## src/rtl/uart_pkg.sv

```systemverilog
// Shared definitions for the UART transmit arbiter slice.
// Contents: byte width, FSM state encoding and a constant-foldable clog2.
package uart_pkg;

  localparam int UART_DW = 8;

  typedef enum logic [2:0] {
    ST_IDLE      = 3'd0,
    ST_START     = 3'd1,
    ST_WAIT_BUSY = 3'd2,
    ST_WAIT_DONE = 3'd3,
    ST_GAP       = 3'd4
  } arb_state_t;

  // Ceiling log2; returns 0 for values <= 1.
  function automatic int clog2(input int value);
    int r;
    int x;
    r = 0;
    x = value - 1;
    while (x > 0) begin
      r = r + 1;
      x = x >> 1;
    end
    return r;
  endfunction

endpackage

```

## src/rtl/uart_tx_arbiter_if.sv

```systemverilog
// Handshake bundle between byte producers, the arbiter and the uart_tx
// serializer.
//   req_valid/req_data/req_ready : per-requester byte handshake
//   tx_data/tx_start/tx_busy     : transmitter start/busy interface
//   grant_id/arb_busy            : arbitration status
//   frame_done/timeout_err       : one-cycle completion / failure pulses
// Modport master is the arbiter; modport slave is the surrounding logic.
interface uart_tx_arbiter_if
  import uart_pkg::*;
#(
  parameter int N_REQ = 4
) ();
  localparam int GW = clog2(N_REQ);

  logic [N_REQ-1:0]         req_valid;
  logic [UART_DW*N_REQ-1:0] req_data;
  logic [N_REQ-1:0]         req_ready;
  logic [UART_DW-1:0]       tx_data;
  logic                     tx_start;
  logic                     tx_busy;
  logic [GW-1:0]            grant_id;
  logic                     arb_busy;
  logic                     frame_done;
  logic                     timeout_err;

  modport master (
    input  req_valid, req_data, tx_busy,
    output req_ready, tx_data, tx_start, grant_id, arb_busy, frame_done, timeout_err
  );

  modport slave (
    output req_valid, req_data, tx_busy,
    input  req_ready, tx_data, tx_start, grant_id, arb_busy, frame_done, timeout_err
  );
endinterface

```

## src/rtl/uart_rr_arbiter.sv

```systemverilog
// Combinational round-robin pick.
//   req          : pending requests
//   last_grant   : index granted last time; scanning starts just above it
//   grant_onehot : one-hot winner (zero when nothing pending)
//   grant_idx    : winner index
//   any_req      : at least one request pending
module uart_rr_arbiter
  import uart_pkg::*;
#(
  parameter int N_REQ = 4,
  localparam int GW = clog2(N_REQ)
) (
  input  logic [N_REQ-1:0] req,
  input  logic [GW-1:0]    last_grant,
  output logic [N_REQ-1:0] grant_onehot,
  output logic [GW-1:0]    grant_idx,
  output logic             any_req
);

  // Each requester gets a rotated distance from last_grant+1; the smallest
  // distance among pending requesters wins. Works for any N_REQ, not only
  // powers of two.
  always_comb begin
    int off;
    int best;
    off          = 0;
    best         = N_REQ;
    grant_onehot = '0;
    grant_idx    = '0;
    any_req      = |req;
    for (int j = 0; j < N_REQ; j++) begin
      off = j - int'(last_grant) - 1;
      if (off < 0) off = off + N_REQ;
      if (off < 0) off = off + N_REQ;
      if (req[j] && (off < best)) begin
        best            = off;
        grant_onehot    = '0;
        grant_onehot[j] = 1'b1;
        grant_idx       = GW'(j);
      end
    end
  end

endmodule

```

## src/rtl/uart_tx_arbiter.sv

```systemverilog
// Shares one UART transmitter among N_REQ byte producers. Round-robin picks a
// requester, issues a one-cycle tx_start with the byte, then follows tx_busy
// until the frame ends (frame_done) or busy never rises (timeout_err).
// Ports: clk, rst (synchronous, active-high), bus (uart_tx_arbiter_if.master).
// Optional macro UART_TX_ARB_GAP_EN: inserts GAP_CYCLES idle cycles after
// each completed frame; without it WAIT_DONE returns straight to IDLE.
module uart_tx_arbiter
  import uart_pkg::*;
#(
  parameter int N_REQ      = 4,
  parameter int TIMEOUT    = 1024,
  parameter int GAP_CYCLES = 16
) (
  input logic               clk,
  input logic               rst,
  uart_tx_arbiter_if.master bus
);

  localparam int GW = clog2(N_REQ);
  localparam int CW = clog2((TIMEOUT > GAP_CYCLES) ? TIMEOUT : GAP_CYCLES) + 1;
  localparam logic [CW-1:0] TO_LAST = CW'(TIMEOUT - 1);
`ifdef UART_TX_ARB_GAP_EN
  localparam logic [CW-1:0] GAP_LAST = CW'(GAP_CYCLES - 1);
`endif

  arb_state_t         state;
  logic [N_REQ-1:0]   req_ready;
  logic               tx_start;
  logic [UART_DW-1:0] tx_data;
  logic [GW-1:0]      grant_id;
  logic [GW-1:0]      last_grant;
  logic               arb_busy;
  logic               frame_done;
  logic               timeout_err;
  logic [CW-1:0]      wait_cnt;
`ifdef UART_TX_ARB_GAP_EN
  logic [CW-1:0]      gap_cnt;
`endif

  logic [N_REQ-1:0]   pick_onehot;
  logic [GW-1:0]      pick_idx;
  logic               pick_any;
  logic [UART_DW-1:0] pick_data;

  uart_rr_arbiter #(.N_REQ(N_REQ)) u_rr (
    .req          (bus.req_valid),
    .last_grant   (last_grant),
    .grant_onehot (pick_onehot),
    .grant_idx    (pick_idx),
    .any_req      (pick_any)
  );

  always_comb begin
    pick_data = '0;
    for (int j = 0; j < N_REQ; j++) begin
      if (pick_onehot[j]) pick_data = bus.req_data[j*UART_DW +: UART_DW];
    end
  end

  // Pulses default low each cycle; tx_data and grant_id hold until the next
  // grant so the serializer sees a stable byte for the whole frame.
  always_ff @(posedge clk) begin
    if (rst) begin
      state       <= ST_IDLE;
      req_ready   <= '0;
      tx_start    <= 1'b0;
      tx_data     <= '0;
      grant_id    <= '0;
      last_grant  <= GW'(N_REQ - 1);
      arb_busy    <= 1'b0;
      frame_done  <= 1'b0;
      timeout_err <= 1'b0;
      wait_cnt    <= '0;
`ifdef UART_TX_ARB_GAP_EN
      gap_cnt     <= '0;
`endif
    end else begin
      req_ready   <= '0;
      tx_start    <= 1'b0;
      frame_done  <= 1'b0;
      timeout_err <= 1'b0;
      case (state)
        ST_IDLE: begin
          if (pick_any) begin
            state      <= ST_START;
            req_ready  <= pick_onehot;
            tx_start   <= 1'b1;
            tx_data    <= pick_data;
            grant_id   <= pick_idx;
            last_grant <= pick_idx;
            arb_busy   <= 1'b1;
          end
        end
        ST_START: begin
          state    <= ST_WAIT_BUSY;
          wait_cnt <= '0;
        end
        // Busy is tested before the counter, so busy arriving in the final
        // allowed cycle still counts as a successful start.
        ST_WAIT_BUSY: begin
          if (bus.tx_busy) begin
            state <= ST_WAIT_DONE;
          end else if (wait_cnt == TO_LAST) begin
            state       <= ST_IDLE;
            arb_busy    <= 1'b0;
            timeout_err <= 1'b1;
          end else begin
            wait_cnt <= wait_cnt + 1'b1;
          end
        end
        ST_WAIT_DONE: begin
          if (!bus.tx_busy) begin
            frame_done <= 1'b1;
`ifdef UART_TX_ARB_GAP_EN
            state      <= ST_GAP;
            gap_cnt    <= '0;
`else
            state      <= ST_IDLE;
            arb_busy   <= 1'b0;
`endif
          end
        end
`ifdef UART_TX_ARB_GAP_EN
        ST_GAP: begin
          if (gap_cnt == GAP_LAST) begin
            state    <= ST_IDLE;
            arb_busy <= 1'b0;
          end else begin
            gap_cnt <= gap_cnt + 1'b1;
          end
        end
`endif
        default: begin
          state    <= ST_IDLE;
          arb_busy <= 1'b0;
        end
      endcase
    end
  end

  assign bus.req_ready   = req_ready;
  assign bus.tx_start    = tx_start;
  assign bus.tx_data     = tx_data;
  assign bus.grant_id    = grant_id;
  assign bus.arb_busy    = arb_busy;
  assign bus.frame_done  = frame_done;
  assign bus.timeout_err = timeout_err;

endmodule
```

## src/flat_wrapper.sv

```systemverilog
// flat-port wrapper written by rule: the top's interface ports become plain ports
module uart_tx_arbiter_flat import uart_pkg::*;
#(
  parameter int N_REQ      = 4,
  parameter int TIMEOUT    = 1024,
  parameter int GAP_CYCLES = 16
)
  (clk, rst, bus_req_valid, bus_req_data, bus_tx_busy, bus_req_ready, bus_tx_data, bus_tx_start, bus_grant_id, bus_arb_busy, bus_frame_done, bus_timeout_err);
  uart_tx_arbiter_if #(.N_REQ(N_REQ)) bus_i ();
  input logic clk;
  input logic rst;
  input wire logic [$bits(bus_i.req_valid)-1:0] bus_req_valid;
  input wire logic [$bits(bus_i.req_data)-1:0] bus_req_data;
  input wire logic [$bits(bus_i.tx_busy)-1:0] bus_tx_busy;
  output wire logic [$bits(bus_i.req_ready)-1:0] bus_req_ready;
  output wire logic [$bits(bus_i.tx_data)-1:0] bus_tx_data;
  output wire logic [$bits(bus_i.tx_start)-1:0] bus_tx_start;
  output wire logic [$bits(bus_i.grant_id)-1:0] bus_grant_id;
  output wire logic [$bits(bus_i.arb_busy)-1:0] bus_arb_busy;
  output wire logic [$bits(bus_i.frame_done)-1:0] bus_frame_done;
  output wire logic [$bits(bus_i.timeout_err)-1:0] bus_timeout_err;
  assign bus_i.req_valid = bus_req_valid;
  assign bus_i.req_data = bus_req_data;
  assign bus_i.tx_busy = bus_tx_busy;
  assign bus_req_ready = bus_i.req_ready;
  assign bus_tx_data = bus_i.tx_data;
  assign bus_tx_start = bus_i.tx_start;
  assign bus_grant_id = bus_i.grant_id;
  assign bus_arb_busy = bus_i.arb_busy;
  assign bus_frame_done = bus_i.frame_done;
  assign bus_timeout_err = bus_i.timeout_err;
  uart_tx_arbiter #(.N_REQ(N_REQ), .TIMEOUT(TIMEOUT), .GAP_CYCLES(GAP_CYCLES)) u_core (.clk(clk), .rst(rst), .bus(bus_i));
endmodule
```

## config.mk

```make
export PLATFORM = ihp-sg13g2
export DESIGN_NAME = uart_tx_arbiter_flat
export DESIGN_NICKNAME = d
export VERILOG_FILES = /design/src/rtl/uart_pkg.sv /design/src/rtl/uart_tx_arbiter_if.sv /design/src/rtl/uart_rr_arbiter.sv /design/src/rtl/uart_tx_arbiter.sv /design/src/flat_wrapper.sv
export SDC_FILE = /design/constraint.sdc
export NUM_CORES = 1
export LEC_CHECK = 0
export ABC_AREA = 0
export BUFFER_PORTS_ARGS = -buffer_cell sg13g2_buf_4
export CAP_MARGIN = 30
export CORE_ASPECT_RATIO = 1.1
export CORE_MARGIN = 20
export CORE_UTILIZATION = 30
export CTS_BUF_LIST = sg13g2_buf_8
export CTS_CLUSTER_DIAMETER = 60
export CTS_CLUSTER_SIZE = 6
export DETAILED_ROUTE_END_ITERATION = 10
export GPL_ROUTABILITY_DRIVEN = 0
export PLACE_DENSITY = 0.62
export SYNTH_ARGS = -nofsm -noshare
export SYNTH_HDL_FRONTEND = slang
export SYNTH_SLANG_ARGS = --single-unit
export TNS_END_PERCENT = 5
```

## constraint.sdc

```tcl
create_clock -name clk -period 1.32 [get_ports clk]
set_input_delay 0.066 -clock clk [delete_from_list [all_inputs] [get_ports clk]]
set_output_delay 0.066 -clock clk [all_outputs]
set_load 0.005 [all_outputs]
```

# After elaboration in Yosys (flattened, before gate mapping)
# Index checks and enable logic that the tools add are counted.
[totals] regBits=34 out_inout_bits=18 word_cells=107 in_bits=39
[classes] eq_ne=10 muxes=38 reduce_logical=15 n_addsub=17 magnitude_cmp=12 n_bitwise=5
[op_table] op="two-way mux 32 bit" n=11
[op_table] op="adder 32 x 4 -> 32 bit, second input constant" n=4
[op_table] op="less-than comparator 32 x 1 -> 1 bit, second input constant" n=4
[op_table] op="less-than comparator 32 bit" n=3
[op_table] op="less-than comparator 32 x 4 -> 1 bit, second input constant" n=1
[op_table] op="two-way mux 8 bit" n=4
[op_table] op="two-way mux 11 bit" n=2
[op_table] op="one-hot mux 11 bit (2 select lines)" n=1
[op_table] op="adder 4 x 4 -> 5 bit, second input constant" n=4
[op_table] op="less-than comparator 4 x 1 -> 1 bit, second input constant" n=4
[op_table] op="subtractor 3 x 2 -> 4 bit, second input constant" n=4
[op_table] op="two-way mux 3 bit" n=4
[op_table] op="two-way mux 4 bit" n=3
[op_table] op="one-hot mux 3 bit (4 select lines)" n=1
[op_table] op="adder 11 x 1 -> 11 bit, second input constant" n=1
[op_table] op="== test 11 x 10 -> 1 bit, second input constant" n=1
[op_table] op="two-way mux 1 bit" n=9
[op_table] op="== test 3 x 2 -> 1 bit, second input constant" n=2
[op_table] op="!= test 2 bit, second input constant" n=3
[op_table] op="AND reduction 3 bit" n=2
[op_table] op="OR reduction 3 bit" n=2
[op_table] op="subtractor 1 x 2 -> 3 bit, first input constant" n=2
[op_table] op="subtractor 2 x 2 -> 3 bit, first input constant" n=2
[op_table] op="inverter 1 bit" n=5
[op_table] op="12 further kinds" n=18

# Logic depth before layout (Yosys ltp)
# Gate-level depths: netlist (run 1).
[depth] word_depth=22 ltp_mapped=6 mapped_depth_nobuf=5

# Modules after synthesis
# A second synthesis (run 1) with hierarchy kept.
[unflattened] hier_cells=229 area_unflattened_um2=3510.8
[modules_own_cells] mod="uart_tx_arbiter" area_each_um2=3171.6 instances=1 cells_per_inst=191
[modules_own_cells] mod="uart_rr_arbiter" area_each_um2=339.3 instances=1 cells_per_inst=38

# Worst setup path before layout (run 1)
# No wires, ideal clock.
[synth_timing] kind="register to register" from="register u_core.last_grant[0]" to="register u_core.tx_data[2] (netlist: u_core.bus.tx_data[2])" t_arrival_ps=1001 synth_period_minus_slack_ps=1139 setup_time_ps=138 required_ps=1182 stages_incl_launch_ff=7 path_slack_ps=181 path_buffers=1 path_cell_list="dfrbpq_1 > nand2b_2 > nand2b_1 > o21ai_1 > buf_8 > mux2_1 > a221oi_1"
[synth_via] elab_chain_cells=22 elab_cells_between_ends=51
[synth_lines] element="from (decl)" line="uart_tx_arbiter.sv:31" rtl="logic [GW-1:0] last_grant;"
[synth_lines] element="from (signal assigned)" line="uart_tx_arbiter.sv:69" rtl="last_grant <= GW'(N_REQ - 1);"
[synth_lines] element="from (signal assigned)" line="uart_tx_arbiter.sv:90" rtl="last_grant <= pick_idx;"
[synth_lines] element="subtractor 1 x 2 -> 3 bit" line="uart_rr_arbiter.sv:32" rtl="off = j - int'(last_grant) - 1;"
[synth_lines] element="subtractor 3 x 2 -> 4 bit" line="uart_rr_arbiter.sv:32"
[synth_lines] element="adder 4 x 4 -> 5 bit / less-than comparator 4 x 1 -> 1 bit (equally long branches)" line="uart_rr_arbiter.sv:33" rtl="if (off < 0) off = off + N_REQ;"
[synth_lines] element="two-way mux 32 bit" line="uart_rr_arbiter.sv:33"
[synth_lines] element="adder 32 x 4 -> 32 bit / less-than comparator 32 x 1 -> 1 bit (equally long branches)" line="uart_rr_arbiter.sv:34" rtl="if (off < 0) off = off + N_REQ;"
[synth_lines] element="two-way mux 32 bit" line="uart_rr_arbiter.sv:34"
[synth_lines] element="less-than comparator 32 x 4 -> 1 bit" line="uart_rr_arbiter.sv:35" rtl="if (req[j] && (off < best)) begin"
[synth_lines] element="logical AND 1 bit" line="uart_rr_arbiter.sv:35"
[synth_lines] element="(+4 left out)"
[synth_lines] element="less-than comparator 32 bit" line="uart_rr_arbiter.sv:35"
[synth_lines] element="logical AND 1 bit" line="uart_rr_arbiter.sv:35"
[synth_lines] element="two-way mux 32 bit" line="uart_rr_arbiter.sv:35"
[synth_lines] element="less-than comparator 32 bit" line="uart_rr_arbiter.sv:35"
[synth_lines] element="logical AND 1 bit" line="uart_rr_arbiter.sv:35"
[synth_lines] element="two-way mux 4 bit *" line="uart_rr_arbiter.sv:35"
[synth_lines] element="two-way mux 8 bit (3 in a row)" line="uart_tx_arbiter.sv:56" rtl="if (pick_onehot[j]) pick_data = bus.req_data[j*UART_DW +: UART_DW];"
[synth_lines] element="two-way mux 8 bit *" line="uart_tx_arbiter.sv:56"
[synth_lines] element="to (signal assigned)" line="uart_tx_arbiter.sv:88" rtl="tx_data <= pick_data;"
[synth_lines] element="to (decl)" line="uart_tx_arbiter.sv:29" rtl="logic [UART_DW-1:0] tx_data;"
# Every way passes the cells marked *; elsewhere a longest branch is shown, timed or not.
# A chain may end at the register's enable or synchronous reset.

# Worst setup path after layout (run 1)
[layout_timing] from="register u_core.last_grant[0]" to="register u_core.tx_data[5] (netlist: u_core.bus.tx_data[5])"
# The elaborated chain is that of the path after synthesis.

==> results of run 1 <==
[placed cells by master, fill, tap and decap left out, types with 4 or more instances in the layout]
master,count
buf_4,56
inv_1,42
dfrbpq_1,33
tiehi,33
a221oi_1,19
nor2_1,15
nand2_1,13
buf_1,13
mux2_1,12
or2_1,10
buf_8,10
nand2b_1,8
nor3_1,8
a21oi_1,7
o21ai_1,6
nand3b_1,4
nand4_1,4
nand3_1,4
nor2b_1,4
[cells in the mapped netlist, types with 5 or more instances]
| master | n |
|---|---|
| inv_1 | 35 |
| nand2_1 | 13 |
| or2_1 | 10 |
| a221oi_1 | 19 |
| nor3_1 | 8 |
| o21ai_1 | 6 |
| buf_1 | 5 |
| nand2b_1 | 8 |
| a21oi_1 | 7 |
| dfrbpq_1 | 33 |
| mux2_1 | 12 |
| nor2_1 | 15 |
[where the power goes]
group          total, mW  internal (mW)  switching (mW)
Sequential          1.49           1.46          0.0353
Clock              0.820          0.516           0.304
Combinational      0.421          0.233           0.188
[worst max-delay path: stages (launching register included)]
cell and delay (ns):
dfrbpq_1 0.21, nand2b_2 0.11, nand2b_1 0.06, o21ai_1 0.20
buf_8 0.15, mux2_1 0.17, a221oi_1 0.16
[registers in the layout, summed over array words and instances, names as in the netlist]
signal	cells
u_core.wait_cnt	11
u_core.bus.tx_data	8
u_core.bus.req_ready	4
u_core.bus.grant_id	2
u_core.last_grant	2
u_core.state	2
u_core.bus.arb_busy	1
u_core.bus.frame_done	1
u_core.bus.timeout_err	1
u_core.bus.tx_start	1
[stage by stage]
stage / setup WS (ns) / hold WS [ns] / util
after floorplan: 0.181 / 0.152 / -
after global placement: 0.177 / 0.243 / 0.405
after detailed placement: 0.121 / 0.246 / 0.405
after CTS: 0.111 / 0.0596 / 0.428
after global routing: 0.0301 / 0.0646 / 0.428
final: 0.109 / 0.0639 / 0.428
[layer usage]
metal / global-route usage / vias up
Metal4: 0 / 0
Metal5: 0 / -
Metal2: 0.131 / 690
Metal3: 0.0703 / 12
Metal1: - / 950
[area by class of cell]
cell class                 instances  area share
tie                               33      0.0502
clock inverter                     7     0.00798
timing repair buffer              71       0.197
sequential                        33       0.339
inverter                          36      0.0414
clock buffer                       9      0.0445
multi-input combinational        137       0.320
[final timing paths]
path / start / end / slack [ns] / depth (start not counted)
worst max-delay path: u_core.last_grant[0] / u_core.bus.tx_data[5] / 0.11 / 6
worst min-delay path: rst / u_core.bus.tx_data[1] / 0.06 / 2
worst max register to register: u_core.last_grant[0] / u_core.bus.tx_data[5] / 0.11 / 6
worst min register to register: u_core.bus.tx_data[1] / u_core.bus.tx_data[1] / 0.30 / 2
[cell families after synthesis]
| logic type | count (synthesis) |
|---|---|
| other | 1 |
| muxes | 15 |
| DFF | 33 |
| AOI/OAI and AO/OA | 37 |
| and+or+nand+nor | 85 |
| buffers and inverters | 45 |
==> impl_metrics.csv, run 1 <==
group,metric,value,unit
outcome,status,"finished, final reports clean",
routing,top_layer,"Metal4",
synthesis,synthCells,216,
timing,worstMarginPinSlew,0.228,ns
routing,wirelength,7080,µm
synthesis,synth_mux_area_frac,0.0806,
job,timing.max_cap.violations,0,
timing,period_needed,1.21,ns
synthesis,synth-simple-area-share,0.231,
clocking,cts_tree,"done",
timing,drv_slew,0,
synthesis,synth.avg_cell_area,15.9,µm²
synthesis,synth_compound_area_frac,0.133,
floorplan,initial_core_util,0.309,
setup_path,cp.arrival,1.23,ns
routing,drcViolationCount,0,
synthesis,ys_types,33,
clocking,cts_buffer_depth,2,
clocking,hold_buffers,0,
routing,drt-metal2-wl,4220,µm
synthesis,synth-seq-cells,33,
clocking,insertion_delay,0.17,ns
timing,hold_viol,0,
clocking,cts_root_buffer,"buf_8",
floorplan,num_io_pins,57,
floorplan,tap_cells,0,
routing,via_count,1652,
final_layout,final_cell_area,4770,µm²
floorplan,fp.dieH,152,µm
setup_path,critPathMaxFanout,8,
global_route,antenna_found_initial,0,
final_layout,fin_cells,326,
power_and_ir_drop,total_power,2.73,mW
final_layout,n_antenna_cell,0,
final_layout,nNetsFinal,360,
synthesis,synth_comb_area_leader,"simple AND/OR/NAND/NOR gates",
floorplan,rows,29,
global_route,grt_overflow,0,
routing,drt_first_pass_iters,4,
placement,io_buffers,56,
clocking,cts.clk_slew.worst_paths,0.03,ns
floorplan,die_w,142,µm
power_and_ir_drop,irDropWorstVdd,0.00282,V
setup_path,start_kind,"register",
setup_path,path_class,"register to register",
global_route,grt_pass1_vias,1763,
placement,dpl_cell_area,4520,µm²
routing,avgRoutedWirePerCell,21.7,µm
power_and_ir_drop,p_leak,427,nW
synthesis,ys_warn_count,1,
setup_path,worstPathRequired,1.34,ns
power_and_ir_drop,pwr_density_cell,572,nW/µm²
global_route,grt_usage,0.0486,
synthesis,ys_seq_area_frac,0.469,
placement,dp_hpwl,5760,µm
routing,metal3WireLength,2820,µm
routing,via_per_inst,5.07,
timing,slew_headroom,0.909,
final_layout,drive_gt1_frac,0.245,
routing,final_antenna_net_count,0,
hold_path,hold_class,"input port to register",
floorplan,die_area,21700,µm²
clocking,cts.repair.resized,0,
timing,fin_crit_sh,0.918,
placement,place_inst,310,
timing,fin_tns_setup,0,ns
synthesis,synthXorXnorAreaFrac,0,
final_layout,synthToLayoutAreaGrowth,38.6,%
clocking,h-tree-depth,3,
floorplan,core,11200,µm²
timing,drv_fanout,0,
synthesis,netlist.area_leader.share,0.469,
timing,rsz0062_at_grt,"no",
global_route,grt_start_max_net_pins,9,
clocking,postCtsSetupBuffers,0,
synthesis,yosys.area.top_type,"dfrbpq_1",
synthesis,synth.cell_area,3440,µm²
routing,drt_iter0_drc,124,
synthesis,postSynth.topFlopCell,"dfrbpq_1",
routing,wl_metal4,44,µm
synthesis,synth_area_leaders,"dfrbpq_1 (47%), a221oi_1 (8.0%), mux2_1 (6.3%)",
global_route,grt_pass1_wl,11300,µm
clocking,cts_inserted_buffers,9,
clocking,cts.sinks,33,
final_layout,nFillCells,694,
setup_path,critPathCaptureType,"register",
timing,setup-violations-final,0,
final_layout,multi_input_area,1530,µm²
timing,fmax,0.826,GHz
timing,finClkSkew,0.00253,ns
final_layout,area.sequential,1620,µm²
(Power assumes the default switching activity.)
==> run 2, diff against run 1 <==
Settings changed: PLACE_DENSITY 0.62 to 0.58.
==> run 2 against run 1 <==
Effect of this change: first-iteration DRC count is 42% lower; die area stayed put; final cell count is 0.31% lower; clock power is 1% lower; non-clock buffer count is 1 lower; fmax is 3.2% higher; critical path type unchanged.
==> impl_metrics.csv, run 2 (same netlist as run 1, synthesis figures left out) <==
group,metric,value,unit
outcome,status,"finished, final reports clean",
clocking,h-tree-depth,3,
global_route,grt_overflow,0,
final_layout,nFillCells,715,
clocking,cts.clk_slew.worst_paths,0.03,ns
final_layout,drive_gt1_frac,0.255,
global_route,grt_start_max_net_pins,9,
timing,period_needed,1.17,ns
routing,drcViolationCount,0,
setup_path,reg2reg_from,"u_core.last_grant[0]",
routing,top_layer,"Metal4",
global_route,grt_usage,0.0461,
routing,drt_first_pass_iters,4,
timing,drv_fanout,0,
final_layout,layout_commonest_cell,"buf_4",
floorplan,fp.dieH,152,µm
timing,setup-violations-final,0,
global_route,grt_pass1_vias,1725,
routing,via_count,1639,
power_and_ir_drop,total_power,2.74,mW
hold_path,holdPathEnd,"u_core.bus.tx_start",
clocking,cts_tree,"done",
timing,fin_crit_sh,0.889,
hold_path,min_from,"rst",
setup_path,reg2reg_depth,6,
setup_path,crit_chain,"nand2b_2 -> nand2b_1 -> o21ai_1 -> buf_2 -> mux2_1 -> a221oi_1",
timing,rsz0062_at_grt,"no",
timing,slew_headroom,0.899,
setup_path,cpMaxStageDelayCell,"dfrbpq_1",
placement,dp_hpwl,5720,µm
routing,via_per_inst,5.04,
timing,finClkSkew,0.00187,ns
power_and_ir_drop,p_leak,422,nW
routing,wirelength,7000,µm
clocking,insertion_delay,0.17,ns
setup_path,cp.arrival,1.20,ns
setup_path,start_kind,"register",
floorplan,rows,29,
placement,place_ws,0.0864,ns
timing,fin_tns_setup,0,ns
hold_path,min_path_cells,2,
hold_path,hold_class,"input port to register",
placement,dpl_cell_area,4530,µm²
floorplan,tap_cells,0,
setup_path,reg2reg_to,"u_core.bus.tx_data[3]",
final_layout,top_regs,"u_core.wait_cnt: 11 flops, u_core.bus.tx_data: 8 flops, u_core.bus.req_ready: 4 flops",
setup_path,r2r_slack,0.15,ns
floorplan,core,11200,µm²
setup_path,critPathMaxFanout,8,
clocking,postCtsSetupBuffers,0,
routing,avgRoutedWirePerCell,21.5,µm
final_layout,nNetsFinal,359,
routing,drt_iter0_drc,72,
clocking,cts_inserted_buffers,9,
floorplan,die_w,142,µm
setup_path,critPathMaxStageDelay,0.21,ns
setup_path,path_class,"register to register",
final_layout,synthToLayoutAreaGrowth,39.0,%
routing,drt-metal2-wl,4160,µm
setup_path,worstPathRequired,1.34,ns
final_layout,largest_reg_flops,11,
floorplan,num_io_pins,57,
routing,wl_metal4,29,µm
job,timing.max_cap.violations,0,
clocking,cts_root_buffer,"buf_8",
clocking,cts.sinks,33,
floorplan,die_area,21700,µm²
routing,metal3WireLength,2810,µm
final_layout,final_cell_area,4790,µm²
final_layout,n_antenna_cell,0,
timing,fmax,0.852,GHz
global_route,grt_pass1_wl,10900,µm
routing,final_antenna_net_count,0,
timing,hold_viol,0,
setup_path,critPathCaptureType,"register",
final_layout,final_cell_mix,"buf_4 (56), inv_1 (42), dfrbpq_1 (33), tiehi (33), a221oi_1 (19)",
final_layout,regMostFlops,"u_core.wait_cnt",
power_and_ir_drop,irDropWorstVdd,0.0130,V
global_route,antenna_found_initial,0,
timing,worst_slack,0.146,ns
placement,io_buffers,56,
clocking,cts_buffer_depth,2,
timing,drv_slew,0,
floorplan,initial_core_util,0.309,
timing,worstMarginPinSlew,0.254,ns
power_and_ir_drop,pwr_density_cell,572,nW/µm²
[run 2: cell types whose count changed in the layout (fill, tap and decap cells not counted)]
cell,delta
buf_2,+2
buf_8,+1
buf_1,-4
[run 2: where the power goes]
group	internal (mW)	switching, mW	total [mW]
combinational	0.245	0.189	0.434
clock	0.516	0.295	0.811
sequential	1.46	0.0354	1.49
[run 2: stage by stage]
stage,instances,hold WS [ns],utilization
3_5_place_dp,309,0.271,0.406
5_1_grt,325,0.0964,0.429
4_1_cts,325,0.0880,0.429
3_3_place_gp,309,0.270,0.406
2_1_floorplan,248,0.152,-
6_report,325,0.0951,0.429
[run 2: worst max path at each step]
stage / start / endpoint / slack [ns] / cells past startpoint
final: u_core.last_grant[0] / u_core.bus.tx_data[3] / 0.15 / 6
after global routing: u_core.state[0] / u_core.wait_cnt[9] / 0.02 / 5
after CTS: u_core.last_grant[0] / u_core.bus.tx_data[1] / 0.07 / 6
after detailed placement: u_core.last_grant[0] / u_core.bus.tx_data[3] / 0.09 / 6
after global placement: u_core.last_grant[0] / u_core.bus.tx_data[1] / 0.11 / 6
after floorplan: u_core.last_grant[0] / u_core.bus.tx_data[2] / 0.18 / 6
[run 2: what timing repair did]
| item | CTS | global route |
|---|---|---|
| hold buffers | 0 | 0 |
| gates resized for setup | 0 | 1 |
| setup endpoints to repair | 0 | 1 |
[run 2: cell type report]
type	instances	area, µm²	area share
Multi-Input combinational cell	137	1530	0.320
Inverter	36	198	0.0413
Clock buffer	9	212	0.0444
Tie cell	33	240	0.0500
Sequential cell	33	1620	0.338
Timing Repair Buffer	70	953	0.199
Clock inverter	7	38.1	0.00796
[run 2: metal layers]
layer | up-vias | GRT usage
Metal2 | 696 | 0.122
Metal1 | 939 | -
Metal5 | - | 0
Metal4 | 0 | 0
Metal3 | 4 | 0.0681
[run 2: worst max-delay path: cells and delay by family, from the launching register on]
kind                   cells  cell delay [ns]
DFF                        1             0.21
muxes                      1             0.18
buffers and inverters      1             0.18
AOI/OAI and AO/OA          2             0.28
and+or+nand+nor            2             0.17
==> run 3, diff against run 2 <==
Settings changed: CORE_MARGIN 20 to 22, GPL_TIMING_DRIVEN from default to 0.
==> run 3 against run 2 <==
Effect of this change: fmax fell by 4.7%; sequential share of layout area fell by 0.40 points; via count rose by 5.4%; global-route usage rose by 0.21 points; worst hold slack got worse by 0.016 ns; first-iteration DRC count rose by 35%; register-to-register slack got worse by 0.06 ns; final cell count rose by 2.5%; core utilization rose by 0.52 points; sequential cell count did not move; sequential power barely moved; wire length rose by 10%; critical endpoint is now u_core.bus.tx_data[5].
==> impl_metrics.csv, run 3 (same netlist as run 1, synthesis figures left out) <==
group,metric,value,unit
outcome,status,"finished, final reports clean",
global_route,grt_pass1_wl,11800,µm
routing,via_per_inst,5.19,
routing,final_antenna_net_count,0,
hold_path,hold_class,"input port to register",
timing,whs,0.0789,ns
timing,slew_headroom,0.916,
setup_path,cp.arrival,1.26,ns
final_layout,layout_commonest_cell,"buf_4",
power_and_ir_drop,irDropWorstVdd,0.00346,V
global_route,grt_overflow,0,
final_layout,nNetsFinal,367,
floorplan,tap_cells,0,
routing,metal3WireLength,3060,µm
timing,hold_viol,0,
clocking,cts_root_buffer,"buf_8",
routing,drt_iter0_drc,97,
power_and_ir_drop,clockPowerShare,0.294,
routing,wl_metal4,164,µm
timing,fmax,0.812,GHz
timing,fin_tns_setup,0,ns
routing,drt_first_pass_iters,4,
power_and_ir_drop,pwr-share-comb,0.163,
setup_path,path_class,"register to register",
clocking,hold_buffers,0,
global_route,grt_usage,0.0482,
floorplan,die_area,22900,µm²
routing,drt-metal2-wl,4470,µm
timing,finClkSkew,0.00388,ns
placement,place_ws,-0.222,ns
final_layout,nFillCells,701,
floorplan,initial_core_util,0.309,
final_layout,final_cell_area,4840,µm²
routing,drcViolationCount,0,
setup_path,critPathCaptureType,"register",
global_route,grt_pass1_vias,1784,
setup_path,crit_chain,"nand2b_2 -> nand2b_1 -> o21ai_1 -> buf_8 -> buf_4 -> mux2_1 -> a221oi_1",
timing,drv_fanout,0,
final_layout,fin_cells,333,
routing,via_count,1728,
final_layout,final_cell_mix,"buf_4 (58), inv_1 (42), dfrbpq_1 (33), tiehi (33), a221oi_1 (19)",
setup_path,critPathMaxFanout,8,
timing,worstMarginPinSlew,0.210,ns
clocking,h-tree-depth,3,
floorplan,die_w,146,µm
setup_path,cpMaxStageDelayCell,"dfrbpq_1",
final_layout,synthToLayoutAreaGrowth,40.7,%
floorplan,num_io_pins,57,
power_and_ir_drop,pwr_density_cell,567,nW/µm²
floorplan,rows,29,
clocking,insertion_delay,0.17,ns
final_layout,top_regs,"u_core.wait_cnt: 11 flops, u_core.bus.tx_data: 8 flops, u_core.bus.req_ready: 4 flops",
power_and_ir_drop,switching_share,0.193,
floorplan,core,11200,µm²
final_layout,regMostFlops,"u_core.wait_cnt",
power_and_ir_drop,total_power,2.75,mW
timing,period_needed,1.23,ns
power_and_ir_drop,p_leak,421,nW
timing,setup-violations-final,0,
final_layout,n_antenna_cell,0,
placement,place_inst,314,
floorplan,fp.dieH,156,µm
setup_path,worstPathRequired,1.35,ns
routing,avgRoutedWirePerCell,23.1,µm
power_and_ir_drop,netSwitchingPower,531,µW
clocking,cts.clk_slew.worst_paths,0.03,ns
final_layout,drive_gt1_frac,0.255,
final_layout,largest_reg_flops,11,
final_layout,utilization,0.434,
clocking,cts_inserted_buffers,9,
clocking,cts_buffer_depth,2,
placement,dpl_cell_area,4560,µm²
clocking,cts_tree,"done",
timing,worst_slack,0.0887,ns
placement,dp_hpwl,6300,µm
timing,drv_slew,0,
clocking,cts.sinks,33,
global_route,grt_start_max_net_pins,9,
setup_path,start_kind,"register",
timing,fin_crit_sh,0.933,
setup_path,critPathMaxStageDelay,0.21,ns
power_and_ir_drop,p_seq_frac,0.543,
power_and_ir_drop,p_int,2.22,mW
job,timing.max_cap.violations,0,
placement,io_buffers,56,
routing,wirelength,7700,µm
routing,top_layer,"Metal4",
global_route,antenna_found_initial,0,
run 3: cell count changes in the layout (fill, tap and decap cells not counted), sizes merged:
cell	before	now
buf	79	87
run 3: routing by layer:
layer	global-route usage	vias up
Metal1	-	963
Metal2	0.133	735
Metal3	0.0684	30
Metal4	0	0
Metal5	0	-
run 3: cell type report:
cell class,instances,area (µm²),share of cell area
Sequential cell,33,1620,0.334
Multi-Input combinational cell,137,1530,0.316
Timing Repair Buffer,69,918,0.190
Tie cell,33,240,0.0494
Clock buffer,9,212,0.0438
Inverter,36,198,0.0408
Buffer,9,92.5,0.0191
Clock inverter,7,38.1,0.00787
run 3: power groups by stage:
stage / Clock [mW] / Sequential [mW] / Combinational, mW
final: 0.807 / 1.49 / 0.447
after global routing: 0.880 / 1.50 / 0.499
after CTS: 0.824 / 1.49 / 0.450
after detailed placement: 0 / 1.50 / 0.447
after global placement: 0 / 1.50 / 0.426
after floorplan: 0 / 1.50 / 0.222
run 3: worst max-delay path: cells and delay by family, from the launching register on:
kind            cells  cell delay, ns
mux                 1            0.17
simple gates        2            0.18
buf+inv             2            0.23
compound gates      2            0.30
flops               1            0.21
run 3: what timing repair did:
action,4_1_cts,5_1_grt
setup buffers,1,2
endpoints found under the hold margin,0,0
pin swaps,1,1
endpoints found under the setup margin,7,5
gates resized for setup,1,3
run 3: path summary, 6_finish.rpt:
path / from / to / slack [ns] / depth (start not counted)
worst max-delay path: u_core.last_grant[0] / u_core.bus.tx_data[5] / 0.09 / 7
worst min-delay path: rst / u_core.bus.tx_start / 0.08 / 2
worst max register to register: u_core.last_grant[0] / u_core.bus.tx_data[5] / 0.09 / 7
worst min register to register: u_core.wait_cnt[10] / u_core.wait_cnt[10] / 0.30 / 2
